This design was run with a modified .lib file in place of the original IHP SG13G2 PDK's. Gate delays, capacitances and power were changed (see the excerpt below), so these are not the results of the original IHP SG13G2. The PDK's .lef, .gds and wire RC files are unchanged.

==> src/rtl/drac_port_arbiter.sv <==
// Round-robin arbiter sharing the single drac system port between NPORTS requesters,
// one transaction in flight, with a srdy watchdog. Optional stats: DRAC_ARB_STATS_EN.
module drac_port_arbiter #(
    parameter int NPORTS  = 2,
    parameter int AW      = 29,
    parameter int DW      = 256,
    parameter int MW      = 32,
    parameter int TIMEOUT = 1023
) (
    input  logic                 clk,
    input  logic                 nrst,
    input  logic [NPORTS-1:0]    p_srd,
    input  logic [NPORTS-1:0]    p_swr,
    input  logic [NPORTS*AW-1:0] p_sa,
    input  logic [NPORTS*DW-1:0] p_swdat,
    input  logic [NPORTS*MW-1:0] p_smsk,
    output logic [DW-1:0]        p_srdat,
    output logic [NPORTS-1:0]    p_srdy,
    output logic [NPORTS-1:0]    p_err,
    output logic                 drac_srd,
    output logic                 drac_swr,
    output logic [AW-1:0]        drac_sa,
    output logic [DW-1:0]        drac_swdat,
    output logic [MW-1:0]        drac_smsk,
    input  logic [DW-1:0]        drac_srdat,
    input  logic                 drac_srdy
`ifdef DRAC_ARB_STATS_EN
    ,
    output logic [NPORTS*16-1:0] grant_cnt
`endif
);

    localparam int PW  = (NPORTS > 2) ? 2 : 1;
    localparam int WDW = (TIMEOUT > 1) ? $clog2(TIMEOUT + 1) : 1;

    typedef enum logic [1:0] {IDLE, BUSY, RECOVER} state_t;

    state_t          state_q, state_d;
    logic [PW-1:0]   rr_q, rr_d;
    logic [PW-1:0]   grant_q, grant_d;
    logic [WDW-1:0]  wdog_q, wdog_d;
    logic            srd_q, srd_d;
    logic            swr_q, swr_d;
    logic [AW-1:0]   sa_q, sa_d;
    logic [DW-1:0]   swdat_q, swdat_d;
    logic [MW-1:0]   smsk_q, smsk_d;

    logic [NPORTS-1:0] req;
    logic [AW-1:0]     sa_arr    [NPORTS];
    logic [DW-1:0]     swdat_arr [NPORTS];
    logic [MW-1:0]     smsk_arr  [NPORTS];
    logic [PW-1:0]     winner;
    logic [PW-1:0]     idx;
    logic              found;
    logic              timeout_hit;

    genvar gi;
    generate
        for (gi = 0; gi < NPORTS; gi++) begin : g_port
            assign req[gi]       = p_srd[gi] | p_swr[gi];
            assign sa_arr[gi]    = p_sa[gi*AW +: AW];
            assign swdat_arr[gi] = p_swdat[gi*DW +: DW];
            assign smsk_arr[gi]  = p_smsk[gi*MW +: MW];
        end
        if (TIMEOUT != 0) begin : g_wdog
            assign timeout_hit = (wdog_q == WDW'(TIMEOUT - 1));
        end else begin : g_no_wdog
            assign timeout_hit = 1'b0;
        end
    endgenerate

    // Scan starts one past the last served port so nobody is granted twice while others wait.
    always_comb begin
        winner = rr_q;
        found  = 1'b0;
        idx    = '0;
        for (int i = 1; i <= NPORTS; i++) begin
            idx = PW'((int'(rr_q) + i) % NPORTS);
            if (!found && req[idx]) begin
                found  = 1'b1;
                winner = idx;
            end
        end
    end

    always_comb begin
        state_d = state_q;
        rr_d    = rr_q;
        grant_d = grant_q;
        wdog_d  = wdog_q;
        srd_d   = srd_q;
        swr_d   = swr_q;
        sa_d    = sa_q;
        swdat_d = swdat_q;
        smsk_d  = smsk_q;
        p_srdy  = '0;
        p_err   = '0;
        unique case (state_q)
            IDLE: begin
                if (found) begin
                    grant_d = winner;
                    swr_d   = p_swr[winner];
                    srd_d   = p_srd[winner] & ~p_swr[winner];
                    sa_d    = sa_arr[winner];
                    swdat_d = swdat_arr[winner];
                    smsk_d  = smsk_arr[winner];
                    wdog_d  = '0;
                    state_d = BUSY;
                end
            end
            BUSY: begin
                wdog_d = wdog_q + WDW'(1);
                // A completion arriving on the timeout cycle still counts as a completion.
                if (drac_srdy) begin
                    p_srdy[grant_q] = 1'b1;
                    rr_d    = grant_q;
                    srd_d   = 1'b0;
                    swr_d   = 1'b0;
                    state_d = RECOVER;
                end else if (timeout_hit) begin
                    p_err[grant_q] = 1'b1;
                    rr_d    = grant_q;
                    srd_d   = 1'b0;
                    swr_d   = 1'b0;
                    state_d = RECOVER;
                end
            end
            RECOVER: begin
                wdog_d  = '0;
                state_d = IDLE;
            end
            default: state_d = IDLE;
        endcase
    end

    always_ff @(posedge clk or negedge nrst) begin
        if (!nrst) begin
            state_q <= IDLE;
            rr_q    <= '0;
            grant_q <= '0;
            wdog_q  <= '0;
            srd_q   <= 1'b0;
            swr_q   <= 1'b0;
            sa_q    <= '0;
            swdat_q <= '0;
            smsk_q  <= '0;
        end else begin
            state_q <= state_d;
            rr_q    <= rr_d;
            grant_q <= grant_d;
            wdog_q  <= wdog_d;
            srd_q   <= srd_d;
            swr_q   <= swr_d;
            sa_q    <= sa_d;
            swdat_q <= swdat_d;
            smsk_q  <= smsk_d;
        end
    end

    assign drac_srd   = srd_q;
    assign drac_swr   = swr_q;
    assign drac_sa    = sa_q;
    assign drac_swdat = swdat_q;
    assign drac_smsk  = smsk_q;
    assign p_srdat    = drac_srdat;

`ifdef DRAC_ARB_STATS_EN
    generate
        for (gi = 0; gi < NPORTS; gi++) begin : g_stats
            logic [15:0] cnt_q, cnt_d;
            always_comb begin
                cnt_d = cnt_q;
                if (p_srdy[gi] && cnt_q != 16'hFFFF) begin
                    cnt_d = cnt_q + 16'd1;
                end
            end
            always_ff @(posedge clk or negedge nrst) begin
                if (!nrst) begin
                    cnt_q <= '0;
                end else begin
                    cnt_q <= cnt_d;
                end
            end
            assign grant_cnt[gi*16 +: 16] = cnt_q;
        end
    endgenerate
`endif

endmodule

==> config.mk <==
export PLATFORM = ihp-sg13g2
export DESIGN_NAME = drac_port_arbiter
export DESIGN_NICKNAME = d
export VERILOG_FILES = /design/src/rtl/drac_port_arbiter.sv
export SDC_FILE = /design/constraint.sdc
export NUM_CORES = 1
export LEC_CHECK = 0
export ABC_AREA = 1
export ABC_CLOCK_PERIOD_IN_PS = 900
export BUFFER_PORTS_ARGS = -buffer_cell sg13g2_buf_2
export CORE_AREA = 18 18 491 494
export DETAILED_ROUTE_END_ITERATION = 8
export DIE_AREA = 0 0 509 512
export HOLD_SLACK_MARGIN = 0.02
export LIB_FILES = /design/modified/sg13g2_stdcell_typ_1p20V_25C.lib
export SETUP_SLACK_MARGIN = 0.02
export SLEW_MARGIN = 5
export SYNTH_ARGS = -nofsm -noshare
export SYNTH_HDL_FRONTEND = slang
export SYNTH_SLANG_ARGS = --single-unit
==> constraint.sdc <==
create_clock -name clk -period 0.9 [get_ports clk]
set_input_delay 0.045 -clock clk [delete_from_list [all_inputs] [get_ports clk]]
set_output_delay 0.045 -clock clk [all_outputs]
set_load 0.02 [all_outputs]
==> ihp-sg13g2_excerpts/config.mk <==
# Excerpt of ihp-sg13g2/config.mk
# A value set with ?= is a default, which the design's own settings replace.
export DONT_USE_CELLS += \
sg13g2_lgcp_1 \
sg13g2_sighold \
sg13g2_slgcp_1 \
sg13g2_dfrbp_2
export IO_PLACER_V ?= Metal2
export IO_PLACER_H ?= Metal3
export MIN_ROUTING_LAYER    ?= Metal2
export MAX_ROUTING_LAYER    ?= Metal5
==> ihp-sg13g2_excerpts/tech.lef <==
# Excerpt of ihp-sg13g2/lef/sg13g2_tech.lef
LAYER Metal1
  TYPE ROUTING ;
  DIRECTION HORIZONTAL ;
  PITCH 0.42 ;
  WIDTH 0.16 ;
END Metal1
LAYER Metal2
  TYPE ROUTING ;
  DIRECTION VERTICAL ;
  PITCH 0.48 ;
  WIDTH 0.20 ;
END Metal2
LAYER Metal3
  TYPE ROUTING ;
  DIRECTION HORIZONTAL ;
  PITCH 0.42 ;
  WIDTH 0.20 ;
END Metal3
LAYER Metal4
  TYPE ROUTING ;
  DIRECTION VERTICAL ;
  PITCH 0.48 ;
  WIDTH 0.20 ;
END Metal4
LAYER Metal5
  TYPE ROUTING ;
  DIRECTION HORIZONTAL ;
  PITCH 0.42 ;
  WIDTH 0.20 ;
END Metal5
# Excerpt of ihp-sg13g2/lef/sg13g2_stdcell.lef
SITE CoreSite
  CLASS CORE ;
  SIZE 0.48 BY 3.78 ;
END CoreSite
==> ihp-sg13g2_excerpts/setRC.tcl <==
# Excerpt of ihp-sg13g2/setRC.tcl
# kohm/um and pF/um, for estimates until the routed wires are extracted.
set_layer_rc -layer Metal2 -resistance 2.53519E-03 -capacitance 1.69121E-04
set_layer_rc -layer Metal3 -resistance 1.54329E-03 -capacitance 1.82832E-04
set_layer_rc -layer Metal4 -resistance 6.31424E-04 -capacitance 1.66454E-04
set_layer_rc -layer Metal5 -resistance 6.84051E-04 -capacitance 8.57431E-05
set_wire_rc -signal -resistance 2.07259E-03 -capacitance 1.73072E-04
set_wire_rc -clock -resistance 2.48603E-03 -capacitance 1.44812E-04
==> ihp-sg13g2_excerpts/modified/cells.lib <==
/* modified .lib: these are not the original PDK's values */
/* Excerpt of the modified library that the flow read. Cells: for some kinds of gate, the type with
   the most instances after synthesis of the first run. Some cells of the worst setup path after
   layout of the first run are included. Some of that path's arcs have their delay table, with only
   the index points near the path's slews and loads. Of an arc's conditions, only those that set its
   delay on the path are kept. The other tables are samples, cut to their first index points. Other
   cells, attributes and tables are omitted. */
/* /design/modified/sg13g2_stdcell_typ_1p20V_25C.lib (modified) */
library (sg13g2_stdcell_typ_1p20V_25C) {
  delay_model : table_lookup;
  capacitive_load_unit (1,pf);
  leakage_power_unit : "1pW";
  time_unit : "1ns";
  voltage_unit : "1V";
  nom_voltage : 1.2;
  power_lut_template (POWER_7x7ds1) {
    variable_1 : input_transition_time;
    variable_2 : total_output_net_capacitance;
  }
  lu_table_template (TIMING_DELAY_7x7ds1) {
    variable_1 : input_net_transition;
    variable_2 : total_output_net_capacitance;
  }
  power_lut_template (passive_POWER_7x1ds1) {
    variable_1 : input_transition_time;
  }
  cell (sg13g2_a21oi_1) {
    area : 9.072;
    cell_leakage_power : 57.2385;
    pin (Y) {
      direction : "output";
      function : "!((A1*A2)+B1)";
      max_capacitance : 0.3;
      internal_power () {
        related_pin : "B1";
        rise_power (POWER_7x7ds1) {
          index_1 ("0.0186, 0.0966");
          index_2 ("0.001, 0.0234, 0.039");
          values ( \
            "0.00216068, 0.00259179, 0.00255202", \
            "0.00210341, 0.00235201, 0.00239829" \
          );
        }
      }
    }
    pin (A1) {
      direction : "input";
      capacitance : 0.0030742;
    }
    pin (A2) {
      direction : "input";
      capacitance : 0.00311048;
    }
    pin (B1) {
      direction : "input";
      capacitance : 0.00293586;
    }
  }
  cell (sg13g2_a22oi_1) {
    area : 10.8486;
    pin (Y) {
      direction : "output";
      function : "!((A1*A2)+(B1*B2))";
      max_capacitance : 0.3;
      timing () {
        related_pin : "B2";
        timing_sense : negative_unate;
        timing_type : combinational;
        when : "(A1 * !A2)";
        cell_rise (TIMING_DELAY_7x7ds1) {
          index_1 ("0.0186, 0.0966");
          index_2 ("0.001, 0.0234, 0.039");
          values ( \
            "0.0371464, 0.137782, 0.206217", \
            "0.0583059, 0.164656, 0.233356" \
          );
        }
      }
    }
    pin (A1) {
      direction : "input";
      capacitance : 0.00316568;
    }
    pin (A2) {
      direction : "input";
      capacitance : 0.0031576;
    }
    pin (B1) {
      direction : "input";
      capacitance : 0.00309863;
    }
    pin (B2) {
      direction : "input";
      capacitance : 0.0030757;
    }
  }
  cell (sg13g2_buf_1) {
    area : 7.2576;
    cell_leakage_power : 65.087;
    pin (X) {
      direction : "output";
      function : "A";
      max_capacitance : 0.3;
    }
    pin (A) {
      direction : "input";
      capacitance : 0.00217285;
    }
  }
  cell (sg13g2_buf_4) {
    area : 14.5152;
    pin (X) {
      direction : "output";
      function : "A";
      max_capacitance : 1.2;
      timing () {
        related_pin : "A";
        timing_sense : positive_unate;
        timing_type : combinational;
        cell_rise (TIMING_DELAY_7x7ds1) {
          index_1 ("0.0186, 0.0966, 0.174");
          index_2 ("0.001, 0.0936");
          values ( \
            "0.041809, 0.0864185", \
            "0.0664116, 0.111719", \
            "0.0838207, 0.130587" \
          );
        }
      }
    }
    pin (A) {
      direction : "input";
      capacitance : 0.00355406;
    }
  }
  cell (sg13g2_dfrbpq_1) {
    area : 48.9888;
    cell_leakage_power : 439.044;
    pin (Q) {
      direction : "output";
      function : "IQ";
      max_capacitance : 0.3;
      timing () {
        related_pin : "CLK";
        timing_sense : non_unate;
        timing_type : rising_edge;
        cell_fall (TIMING_DELAY_7x7ds1) {
          index_1 ("0.0186, 0.0966");
          index_2 ("0.001, 0.0234");
          values ( \
            "0.0971996, 0.131744", \
            "0.120893, 0.155517" \
          );
        }
      }
    }
    pin (CLK) {
      direction : "input";
      capacitance : 0.00365598;
      internal_power () {
        rise_power (passive_POWER_7x1ds1) {
          index_1 ("0.0186, 0.0966");
          values ( \
            "0.00983165, 0.00948784" \
          );
        }
      }
    }
    pin (D) {
      direction : "input";
      capacitance : 0.0018739;
    }
    pin (RESET_B) {
      direction : "input";
      capacitance : 0.00671439;
    }
    ff (IQ,IQN) {
      clear : "RESET_B'";
      clocked_on : "CLK";
      next_state : "D";
    }
  }
  cell (sg13g2_inv_1) {
    area : 5.4432;
    cell_leakage_power : 44.7323;
    pin (Y) {
      direction : "output";
      function : "!(A)";
      max_capacitance : 0.3;
      timing () {
        related_pin : "A";
        timing_sense : negative_unate;
        timing_type : combinational;
        cell_rise (TIMING_DELAY_7x7ds1) {
          index_1 ("0.0186, 0.0966");
          index_2 ("0.001, 0.0234");
          values ( \
            "0.0201534, 0.083199", \
            "0.0390367, 0.124831" \
          );
        }
      }
    }
    pin (A) {
      direction : "input";
      capacitance : 0.00338359;
    }
  }
  cell (sg13g2_nand2_1) {
    area : 7.2576;
    cell_leakage_power : 45.4975;
    pin (Y) {
      direction : "output";
      function : "!(A*B)";
      max_capacitance : 0.3;
      internal_power () {
        related_pin : "B";
        rise_power (POWER_7x7ds1) {
          index_1 ("0.0186, 0.0966, 0.174");
          index_2 ("0.001, 0.0234, 0.039");
          values ( \
            "0.00239769, 0.00257904, 0.0025487", \
            "0.00221017, 0.00241171, 0.0024181", \
            "0.00235317, 0.00233591, 0.00238152" \
          );
        }
      }
    }
    pin (A) {
      direction : "input";
      capacitance : 0.00378057;
    }
    pin (B) {
      direction : "input";
      capacitance : 0.00390134;
    }
  }
  cell (sg13g2_nand2_2) {
    area : 10.8864;
    pin (Y) {
      direction : "output";
      function : "!(A*B)";
      max_capacitance : 0.6;
      timing () {
        related_pin : "A";
        timing_sense : negative_unate;
        timing_type : combinational;
        cell_rise (TIMING_DELAY_7x7ds1) {
          index_1 ("0.0186, 0.0966");
          index_2 ("0.001, 0.0468");
          values ( \
            "0.0143114, 0.0606852", \
            "0.0272803, 0.0905464" \
          );
        }
      }
    }
    pin (A) {
      direction : "input";
      capacitance : 0.00732502;
    }
    pin (B) {
      direction : "input";
      capacitance : 0.0074842;
    }
  }
  cell (sg13g2_nor2_1) {
    area : 7.2576;
    cell_leakage_power : 81.265;
    pin (Y) {
      direction : "output";
      function : "!(A+B)";
      max_capacitance : 0.3;
      timing () {
        related_pin : "A";
        timing_sense : negative_unate;
        timing_type : combinational;
        cell_rise (TIMING_DELAY_7x7ds1) {
          index_1 ("0.0186, 0.0966");
          index_2 ("0.001, 0.0234, 0.039");
          values ( \
            "0.0310414, 0.127959, 0.194395", \
            "0.0485518, 0.15099, 0.21765" \
          );
        }
      }
    }
    pin (A) {
      direction : "input";
      capacitance : 0.00410492;
    }
    pin (B) {
      direction : "input";
      capacitance : 0.00394073;
    }
  }
  cell (sg13g2_o21ai_1) {
    area : 9.072;
    cell_leakage_power : 115.242;
    pin (Y) {
      direction : "output";
      function : "!((A1+A2)*B1)";
      max_capacitance : 0.3;
      timing () {
        related_pin : "A1";
        timing_sense : negative_unate;
        timing_type : combinational;
        cell_rise (TIMING_DELAY_7x7ds1) {
          index_1 ("0.0186, 0.0966");
          index_2 ("0.001, 0.0234");
          values ( \
            "0.0668415, 0.223627", \
            "0.0953483, 0.256032" \
          );
        }
      }
    }
    pin (A1) {
      direction : "input";
      capacitance : 0.00485503;
    }
    pin (A2) {
      direction : "input";
      capacitance : 0.00481046;
    }
    pin (B1) {
      direction : "input";
      capacitance : 0.00462187;
    }
  }
  cell (sg13g2_or2_2) {
    area : 10.8864;
    cell_leakage_power : 126.089;
    pin (X) {
      direction : "output";
      function : "(A+B)";
      max_capacitance : 0.6;
      timing () {
        related_pin : "A";
        timing_sense : positive_unate;
        timing_type : combinational;
        cell_rise (TIMING_DELAY_7x7ds1) {
          index_1 ("0.0186, 0.0966");
          index_2 ("0.001, 0.0468");
          values ( \
            "0.041278, 0.0856759", \
            "0.0670356, 0.11191" \
          );
        }
      }
    }
    pin (A) {
      direction : "input";
      capacitance : 0.00299643;
    }
    pin (B) {
      direction : "input";
      capacitance : 0.00278603;
    }
  }
}
(results with the modified .lib)
-- Use of the excerpt's cells after synthesis of the first run
- instances and area (cell type ; count ; total area (um2)):
    nand2_1 ; 385 ; 2794.2
    dfrbpq_1 ; 333 ; 16313.3
    a21oi_1 ; 289 ; 2621.8
    inv_1 ; 287 ; 1562.2
    a22oi_1 ; 278 ; 3015.9
    buf_1 ; 272 ; 1974.1
    nor2_1 ; 50 ; 362.9
    o21ai_1 ; 40 ; 362.9
    buf_4 ; 16 ; 232.2
    nand2_2 ; 2 ; 21.8
    or2_2 ; 1 ; 10.9
    other types (12) ; 186 ; 2084.7
    total ; 2139 ; 31356.8

-- Cell delays on the worst setup path of the routed design of the first run
Extracted parasitics: loads include the wires, and delays are computed at the effective capacitance, not at the whole load.
- path kind: register to register
- clock arrival at the launching flip-flop: 0.1640 ns
- arc by arc (cell type ; timing arc ; transitions ; wire delay to the input (ns) ; slew at the input (ns) ; load (pF) ; cell delay (ns) ; output arrival (ns)):
    dfrbpq_1 ; CLK -> Q ; rise -> fall ; 0.0000 ; 0.0155 ; 0.0156 ; 0.1186 ; 0.2826
    inv_1 ; A -> Y ; fall -> rise ; 0.0001 ; 0.0351 ; 0.0052 ; 0.0368 ; 0.3196
    nand2_1 ; B -> Y ; rise -> fall ; 0.0000 ; 0.0306 ; 0.0105 ; 0.0555 ; 0.3751
    nand2_2 ; A -> Y ; fall -> rise ; 0.0001 ; 0.0492 ; 0.0135 ; 0.0338 ; 0.4090
    buf_8 ; A -> X ; rise -> rise ; 0.0001 ; 0.0306 ; 0.1104 ; 0.0594 ; 0.4686
    buf_8 ; A -> X ; rise -> rise ; 0.0001 ; 0.0398 ; 0.0597 ; 0.0516 ; 0.5202
    buf_4 ; A -> X ; rise -> rise ; 0.0021 ; 0.0252 ; 0.0485 ; 0.0658 ; 0.5881
    buf_1 ; A -> X ; rise -> rise ; 0.0017 ; 0.0375 ; 0.0340 ; 0.0901 ; 0.6799
    buf_1 ; A -> X ; rise -> rise ; 0.0006 ; 0.0850 ; 0.0250 ; 0.0877 ; 0.7682
    a21oi_1 ; A2 -> Y ; rise -> fall ; 0.0001 ; 0.0638 ; 0.0080 ; 0.0695 ; 0.8378
    a22oi_1 ; B2 -> Y ; fall -> rise ; 0.0001 ; 0.0510 ; 0.0079 ; 0.0775 ; 0.9154
- data arrival time: 0.9155 ns
- data required time: 0.9797 ns
- setup slack: 0.0642 ns

(results with the modified .lib)
==> metrics.cfg, run 1 <==
[pwr]
p_int_w = 0.0548
switching_share_pct = 36.4
power_density_nw_per_um2 = 1610
comb_power_share_pct = 45.2
p_leak_nw = 6950
p_switching_w = 0.0313
seq_power_share_pct = 35.1
peakVddDrop_mv = 52.1
p_clk_share_pct = 19.6

[routing]
drcViolationCount = 0
drt_pass1_iterations = 6
vias = 24000
routed_wl_um = 184000
drtIter0Drc = 2539
avgRoutedWirePerCell_um = 48.9
ant_nets = 0
vias_per_cell = 6.40

[setup_path]
critical_path.max_fanout = 8
slowest_stage = dfrbpq_1
critical_path.cell_chain = inv_1 -> nand2_1 -> nand2_2 -> buf_8 -> buf_8 -> buf_4 -> buf_1 -> buf_1 -> a21oi_1 -> a22oi_1
reg2reg_depth = 10
max_stage_delay_ns = 0.12
crit_required_ns = 0.98
startpoint_type = register
end_kind = register
worst-setup-path-type = register to register
cp.arrival_ns = 0.92

[final_layout]
multiInputGateArea_um2 = 9930
nets = 4638
seq_area_um2 = 16300
layout_commonest_cell = buf_2
fillers = 14800
layout-drive-gt1-share_pct = 33.0
area_growth_pct = 70.6
layout_common_cells = buf_2, dlygate4sd3_1, nand2_1

[floorplan]
design.core.area_um2 = 223000
die-area_um2 = 261000
initial_core_util_pct = 14.1
chipHeight_um = 512
num_tap_cells = 0
fp-row-count = 125
dieWidth_um = 509
pin_count = 1476

[global_route]
antenna_found_initial = 20
grt_pass1_vias = 23900
overflow = 0
grt_first_pass_wirelength_um = 240000
grt_max_degree = 9
gr-usage-all-layers_pct = 8.65

[sta]
post-route-period-util_pct = 92.9
skew_ns = 0.00569
relSlewSlack_pct = 91.8
fin_crit_ns = 0.836
holdWs_ns = 0.0749
tns_ns = 0
fmax_mhz = 1200
worstMarginPinSlew_ns = 0.206
setup_viol = 0
rsz0062_at_grt = yes
slew_viol_final = 0
hold_violations = 0
drv_fanout = 0

[clock_network]
cts_tree = done
cts_root_buf = buf_16
clk_pin_slew_ns = 0.02
clk_latency_ns = 0.16
cts_buffer_depth = 3
cts_buffers = 52
h-tree-depth = 3
cts.sink_count = 333

[synth]
synthCells = 2139
synth_nets = 3036
ys_seq_area_share_pct = 52.0
netlist_area_um2 = 31400
yosysWarnings = 1
ys_seq_elements = 333
synth.distinct_cells = 23
synthFlopType = dfrbpq_1
postSynthAreaPerCell_um2 = 14.7

[run]
maxCapViolations = 0

[outcome]
outcome = finished, final reports clean

[min_path]
hold_path_depth = 4
hp-class = input pin to register

[placed_design]
port_buffers = 963
hpwlAfterDp_um = 142000
gp_congestion = 0.767

## per-stage QoR
stage / std cells / area, um^2 / setup slack (ns) / util (%) / total power (W)
floorplan: 2139 / 31400 / 0.276 / - / 0.0470
global route: 3751 / 53500 / -0.0155 / 24.0 / 0.0899
global placement: 3046 / 40300 / 0.00109 / 18.1 / 0.0646
CTS: 3740 / 53200 / 0.0203 / 23.9 / 0.0844
finish: 3751 / 53500 / 0.0642 / 24.0 / 0.0862
detailed placement: 3051 / 40300 / -0.147 / 18.1 / 0.0650
## worst paths after layout
check,from,to,slack [ns]
setup reg to reg,rr_q$_DFFE_PN0P_,drac_swdat[42]$_DFFE_PN0P_,0.06
min in group asynchronous,nrst,drac_swdat[31]$_DFFE_PN0P_,0.21
setup / recovery,rr_q$_DFFE_PN0P_,drac_swdat[42]$_DFFE_PN0P_,0.06
hold reg to reg,drac_srd$_DFFE_PN0P_,drac_srd$_DFFE_PN0P_,0.19
hold / removal,p_swdat[490],drac_swdat[234]$_DFFE_PN0P_,0.07
max in group asynchronous,nrst,drac_sa[3]$_DFFE_PN0P_,0.41
## layout make-up
type,instances,area share [%]
sequential,333,30.5
clock inverter,3,0.0610
multi-input combinational,1115,18.6
inverter,290,3.04
timing repair buffer,1949,42.9
clock buffer,58,4.88
antenna,3,0.0305
## what timing repair did
| action | in CTS | in global routing |
|---|---|---|
| endpoints found under the hold margin | 321 | 0 |
| resized for setup | 7 | 32 |
| endpoints found under the setup margin | 21 | 93 |
| setup buffers | 5 | 8 |
| hold buffers | 624 | 0 |
| pin swaps | 2 | 13 |
## registers in the layout, indices dropped and copies added, names as in the netlist
signal and cells:
drac_smsk 32, state_q 2, drac_srd 1, drac_sa 29
wdog_q 10, drac_swdat 256, grant_q 1, rr_q 1
drac_swr 1
## power groups by stage
stage	sequential [W]	combinational (W)	clock, W
2_1_floorplan	0.0329	0.0141	0
3_3_place_gp	0.0300	0.0347	0
3_5_place_dp	0.0301	0.0350	0
4_1_cts	0.0301	0.0373	0.0170
5_1_grt	0.0308	0.0415	0.0176
6_report	0.0303	0.0390	0.0169
## routing by layer
layer,GRT usage [%],wire [um],vias to the layer above
Metal5,0.278,2190,-
Metal4,1.63,17000,131
Metal3,15.0,87300,1801
Metal2,18.1,77100,11800
Metal1,-,-,10200
## synthesized netlist by cell type (3+ instances only)
cell type	instances	area share (%)
nand2b_1	43	1.2
a22oi_1	278	9.6
a21oi_1	289	8.4
nand3_1	10	0.29
a21o_1	3	0.12
nor2b_1	4	0.12
buf_1	272	6.3
inv_1	287	5.0
dfrbpq_1	333	52
o21ai_1	40	1.2
nand4_1	5	0.17
nor2_2	3	0.10
nand2_1	385	8.9
buf_2	89	2.6
buf_4	16	0.74
nor2_1	50	1.2
buf_8	24	1.8
## worst max-delay path: cells and delay by family (launching register included)
family	cells	cell delay (ns)
simple gates	2	0.09
flops	1	0.12
buf+inv	6	0.40
compound gates	2	0.15
## kinds of logic (layout without fill, tap and decap cells)
family                 after synthesis  after routing  share of synthesized area [%]
other                                0              3                              0
AOI/OAI and AO/OA                  610            610                           19.3
DFF                                333            333                           52.0
buffers and inverters              691           2300                           16.5
and+or+nand+nor                    505            505                           12.2
Note: power is estimated with default switching activity, not from simulation.
==> run 2, diff against run 1 <==
- ABC_AREA: 1 -> default
- CORE_AREA: 18 18 491 494 -> 18 18 480 483
- DIE_AREA: 0 0 509 512 -> 0 0 498 501
(results with the modified .lib)
==> metrics.cfg, run 2 <==
[clock_network]
cts_tree = done
h-tree-depth = 3
clk_pin_slew_ns = 0.02
cts_buffers = 51
clk_latency_ns = 0.17
cts.sink_count = 333
cts_root_buf = buf_16
cts_buffer_depth = 3

[synth]
yosysMostFrequentCell = mux2_1
yosysTopAreaCell = dfrbpq_1
synthCells = 1380
ys_seq_area_share_pct = 51.5
synth_nets = 2277
synth.distinct_cells = 29
synthFlopType = dfrbpq_1
netlist_top_cells_area = dfrbpq_1, mux2_1, buf_1
netlist_area_um2 = 31700
ys_top_cells_by_count = mux2_1, dfrbpq_1, buf_1
postSynthAreaPerCell_um2 = 23.0
yosysWarnings = 1
synth_top_area_share_pct = 51.5
ys_seq_elements = 333

[floorplan]
pin_count = 1476
dieWidth_um = 498
die-area_um2 = 249000
initial_core_util_pct = 14.9
num_tap_cells = 0
chipHeight_um = 501
fp-row-count = 122
design.core.area_um2 = 213000

[final_layout]
layout_common_cells = buf_2, mux2_1, dlygate4sd3_1
largest_reg_flops = 256
finalNonFillerCells = 2741
nets = 3629
fillers = 14300
layout_commonest_cell = buf_2
layout-drive-gt1-share_pct = 43.4
finish.utilization_pct = 23.4
area_growth_pct = 57.5

[sta]
drv_fanout = 0
slew_viol_final = 0
rsz0062_at_grt = no
relSlewSlack_pct = 90.5
holdWs_ns = 0.0632
setup_viol = 0
worst_slack_ns = 0.0752
post-route-period-util_pct = 91.6
fmax_mhz = 1210
skew_ns = 0.0139
worstMarginPinSlew_ns = 0.238
fin_crit_ns = 0.825
hold_violations = 0

[global_route]
overflow = 0
grt_max_degree = 9
grt_pass1_vias = 17400
antenna_found_initial = 53
grt_first_pass_wirelength_um = 192000
gr-usage-all-layers_pct = 7.48

[min_path]
hold_path_startpoint = p_sa[43]
hold_path_depth = 3
hp-class = input pin to register

[setup_path]
crit_required_ns = 0.99
rr_startpoint = rr_q$_DFFE_PN0P_
max_stage_delay_ns = 0.15
startpoint = rr_q$_DFFE_PN0P_
reg2reg_depth = 8
startpoint_type = register
critical_path.max_fanout = 8
slowest_stage = dfrbpq_1
cp.arrival_ns = 0.91
end_kind = register
critical_path.cell_chain = nor3_2 -> a21oi_2 -> buf_1 -> buf_8 -> buf_2 -> buf_2 -> mux2_1 -> mux2_1
worst-setup-path-type = register to register

[placed_design]
gp_congestion = 0.637
port_buffers = 963
placed_cells = 2241
hpwlAfterDp_um = 127000
place_ws_ns = -0.0322

[pwr]
peakVddDrop_mv = 20.7
p_leak_nw = 6640
power_density_nw_per_um2 = 1640

[routing]
drcViolationCount = 0
vias_per_cell = 5.88
routed_wl_um = 151000
drt_pass1_iterations = 4
vias = 16100
drtIter0Drc = 923
ant_nets = 0
avgRoutedWirePerCell_um = 55.2

[outcome]
outcome = finished, final reports clean

[run]
maxCapViolations = 0

## run 2: where the power goes
part	total (W)	internal [W]	switching [W]
clock	0.0169	0.0115	0.00533
combinational	0.0347	0.0183	0.0164
sequential	0.0302	0.0271	0.00309
## run 2: final cells by class
| type | count | area, um^2 | share of cell area [%] |
|---|---|---|---|
| Timing Repair Buffer | 1637 | 18700 | 37.4 |
| Antenna cell | 3 | 16.3 | 0.0327 |
| Clock buffer | 59 | 2620 | 5.25 |
| Inverter | 7 | 39.9 | 0.0799 |
| Multi-Input combinational cell | 702 | 12300 | 24.6 |
| Sequential cell | 333 | 16300 | 32.7 |
## run 2: metal layers
layer / vias up / wire, um / GRT usage (%)
Metal1: 7588 / - / -
Metal2: 7828 / 73700 / 16.6
Metal3: 594 / 72400 / 13.3
Metal4: 94 / 4280 / 0.287
Metal5: - / 736 / 0
## run 2: critical path, delay by kind of cell, from the launching register on
| kind | cells | cell delay [ns] |
|---|---|---|
| buf+inv | 4 | 0.26 |
| simple gates | 1 | 0.04 |
| mux | 2 | 0.21 |
| flops | 1 | 0.15 |
| compound gates | 1 | 0.07 |
## run 2: logic make-up (layout without fill, tap and decap cells)
group	Yosys count	after routing	synth area share [%]
compound gates	12	12	0.389
flops	333	333	51.5
simple gates	47	47	1.44
xor+xnor	6	6	0.275
other cells	0	3	0
buf+inv	345	1703	9.99
mux	637	637	36.5
## run 2: final timing paths
| kind | slack, ns | to |
|---|---|---|
| max | 0.08 | drac_smsk[13]$_DFFE_PN0P_ |
| min | 0.06 | drac_sa[14]$_DFFE_PN0P_ |
| max reg2reg | 0.08 | drac_smsk[13]$_DFFE_PN0P_ |
| min reg2reg | 0.20 | drac_smsk[1]$_DFFE_PN0P_ |
| max in group asynchronous | 0.47 | drac_swdat[251]$_DFFE_PN0P_ |
| min in group asynchronous | 0.18 | drac_swdat[206]$_DFFE_PN0P_ |
## run 2: timing repair
item,in CTS,in global routing
endpoints found under the setup margin,4,75
gates cloned,0,0
setup buffers,5,3
endpoints found under the hold margin,223,8
hold buffers,420,10
resized for setup,5,6
pin swaps,4,2
## run 2: stage by stage
| step | TNS [ns] | instance area [um^2] | total power (W) |
|---|---|---|---|
| final | 0 | 49900 | 0.0817 |
| after global routing | 0 | 49900 | 0.0850 |
| after CTS | 0 | 49700 | 0.0820 |
| after detailed placement | -0.987 | 40200 | 0.0634 |
| after global placement | -8.25 | 40200 | 0.0632 |
| after floorplan | 0 | 31700 | 0.0489 |
==> run 3, diff against run 2 <==
- ABC_CLOCK_PERIOD_IN_PS: 900 -> 800
- CORE_AREA: 18 18 480 483 -> 18 18 482 485
- DIE_AREA: 0 0 498 501 -> 0 0 500 503
- MAX_ROUTING_LAYER: default -> Metal4
- clock period: 0.9 -> 0.8 ns (I/O delays scaled with it)
(results with the modified .lib)
==> metrics.cfg, run 3 (synthesis gave the netlist of run 2 again) <==
[sta]
worst_slack_ns = -0.0356
rsz0062_at_grt = yes
slew_viol_final = 0
fmax_mhz = 1200
holdWs_ns = 0.0642
tns_ns = -0.930
skew_ns = 0.00964
drv_fanout = 0
relSlewSlack_pct = 92.4
worstMarginPinSlew_ns = 0.191
post-route-period-util_pct = 104
setup_viol = 56
hold_violations = 0
fin_crit_ns = 0.836

[global_route]
antenna_found_initial = 53
grt_max_degree = 9
gr-usage-all-layers_pct = 10.6
grt_pass1_vias = 17900
overflow = 0
grt_first_pass_wirelength_um = 200000

[clock_network]
clk_latency_ns = 0.17
h-tree-depth = 3
cts_tree = done
cts_root_buf = buf_16
cts_buffers = 51
cts_buffer_depth = 3
clk_pin_slew_ns = 0.02
cts.sink_count = 333

[routing]
vias = 17400
avgRoutedWirePerCell_um = 54.8
drcViolationCount = 0
ant_nets = 0
wl_metal4_um = 6540
routed_wl_um = 162000
drt_pass1_iterations = 4
drt-metal2-wl_um = 77500
vias_per_cell = 5.86
wl_metal3_um = 78500
drtIter0Drc = 1163

[setup_path]
critical_path.cell_chain = buf_2 -> a21oi_2 -> buf_1 -> buf_2 -> buf_16 -> buf_16 -> buf_16 -> buf_16 -> buf_16 -> mux2_1 -> mux2_1
critPathMostFrequentCell = buf_16
cp.arrival_ns = 0.93
end_kind = register
regToRegSetupSlack_ns = -0.04
slowest_stage = dfrbpq_2
startpoint = rr_q$_DFFE_PN0P_
rr_startpoint = rr_q$_DFFE_PN0P_
r2r-end = drac_smsk[22]$_DFFE_PN0P_
critical_path.max_fanout = 8
crit_required_ns = 0.89
worst-setup-path-type = register to register
max_stage_delay_ns = 0.15
startpoint_type = register
reg2reg_depth = 11

[pwr]
seq_power_share_pct = 34.2
p_switching_w = 0.0297
power_w = 0.100
p_clk_share_pct = 18.8
p_leak_nw = 6630
comb_power_share_pct = 46.9
power_density_nw_per_um2 = 1820
peakVddDrop_mv = 32.2
switching_share_pct = 29.6
p_int_w = 0.0706

[final_layout]
layout_commonest_cell = buf_2
largest_reg_flops = 256
area_growth_pct = 73.4
finish.utilization_pct = 25.5
layout-drive-gt1-share_pct = 43.5
layout_common_cells = buf_2, mux2_1, dlygate4sd3_1
nets = 3810

[outcome]
outcome = complete, but fails checks
violations = negative setup slack

[min_path]
hold_path_depth = 3
worstHoldEndpoint = drac_swdat[53]$_DFFE_PN0P_
hp-class = input pin to register
hold_path_startpoint = p_swdat[309]

[floorplan]
num_tap_cells = 0
chipHeight_um = 503
initial_core_util_pct = 14.7
die-area_um2 = 252000
design.core.area_um2 = 216000
pin_count = 1476
fp-row-count = 123
dieWidth_um = 500

[run]
maxCapViolations = 0

[placed_design]
place_ws_ns = -0.250
hpwlAfterDp_um = 130000
port_buffers = 963
gp_congestion = 0.754

## run 3: changes by cell type in the layout (fill, tap and decap cells not counted), moves of 2 or more
| cell | delta |
|---|---|
| dlygate4sd3_1 | +108 |
| buf_16 | +54 |
| antennanp | +44 |
| buf_8 | +32 |
| buf_4 | -14 |
| mux2_1 | -6 |
| mux2_2 | +6 |
| dfrbpq_1 | -2 |
| dfrbpq_2 | +2 |
## run 3: cell type report
| cell class | count | area, um^2 |
|---|---|---|
| clock buffer | 57 | 2590 |
| sequential | 333 | 16300 |
| inverter | 7 | 39.9 |
| fill | 14100 | 161000 |
| timing repair buffer | 1818 | 23500 |
| multi-input combinational | 702 | 12300 |
| clock inverter | 1 | 10.9 |
| antenna | 47 | 256 |
## run 3: stage by stage
stage | instance area [um^2] | cells
after floorplan | 31700 | 1380
after global placement | 40600 | 2267
after detailed placement | 40600 | 2267
after CTS | 51500 | 2814
after global routing | 55000 | 2965
final | 55000 | 2965
## run 3: worst max-delay path: cells and delay by family (launching register included)
kind	cells	cell delay, ns
AO/OA/AOI/OAI	1	0.06
multiplexers	2	0.19
flip-flops	1	0.15
buffers and inverters	8	0.35
## run 3: routing by layer
layer   GRT usage [%]  vias to the layer above  part of all wire [%]
Metal5              -                        -                     0
Metal1              -                     7999                     -
Metal3           13.9                      725                    48
Metal2           16.7                     8651                    48
Metal4          0.378                        0                   4.0
## run 3: repair_timing
action                                  in CTS  in global routing
hold buffers                               470                 68
endpoints found under the setup margin     310                303
setup buffers                               19                 38
pin swaps                                    3                  6
resized for setup                           62                138
endpoints found under the hold margin      297                 66
## run 3: worst max-delay path by stage
stage / to / slack [ns]
detailed placement: drac_swdat[49]$_DFFE_PN0P_ / -0.25
floorplan: wdog_q[9]$_DFFE_PN0P_ / 0.14
global placement: drac_swdat[78]$_DFFE_PN0P_ / -0.27
CTS: drac_swdat[232]$_DFFE_PN0P_ / -0.07
finish: drac_smsk[22]$_DFFE_PN0P_ / -0.04
global route: drac_swdat[24]$_DFFE_PN0P_ / -0.11
## run 3: power groups by stage
stage,logic (W),registers (W),clock network [W]
global route,0.0493,0.0349,0.0196
finish,0.0471,0.0343,0.0189
floorplan,0.0176,0.0374,0
CTS,0.0415,0.0342,0.0189
detailed placement,0.0381,0.0341,0
global placement,0.0379,0.0341,0
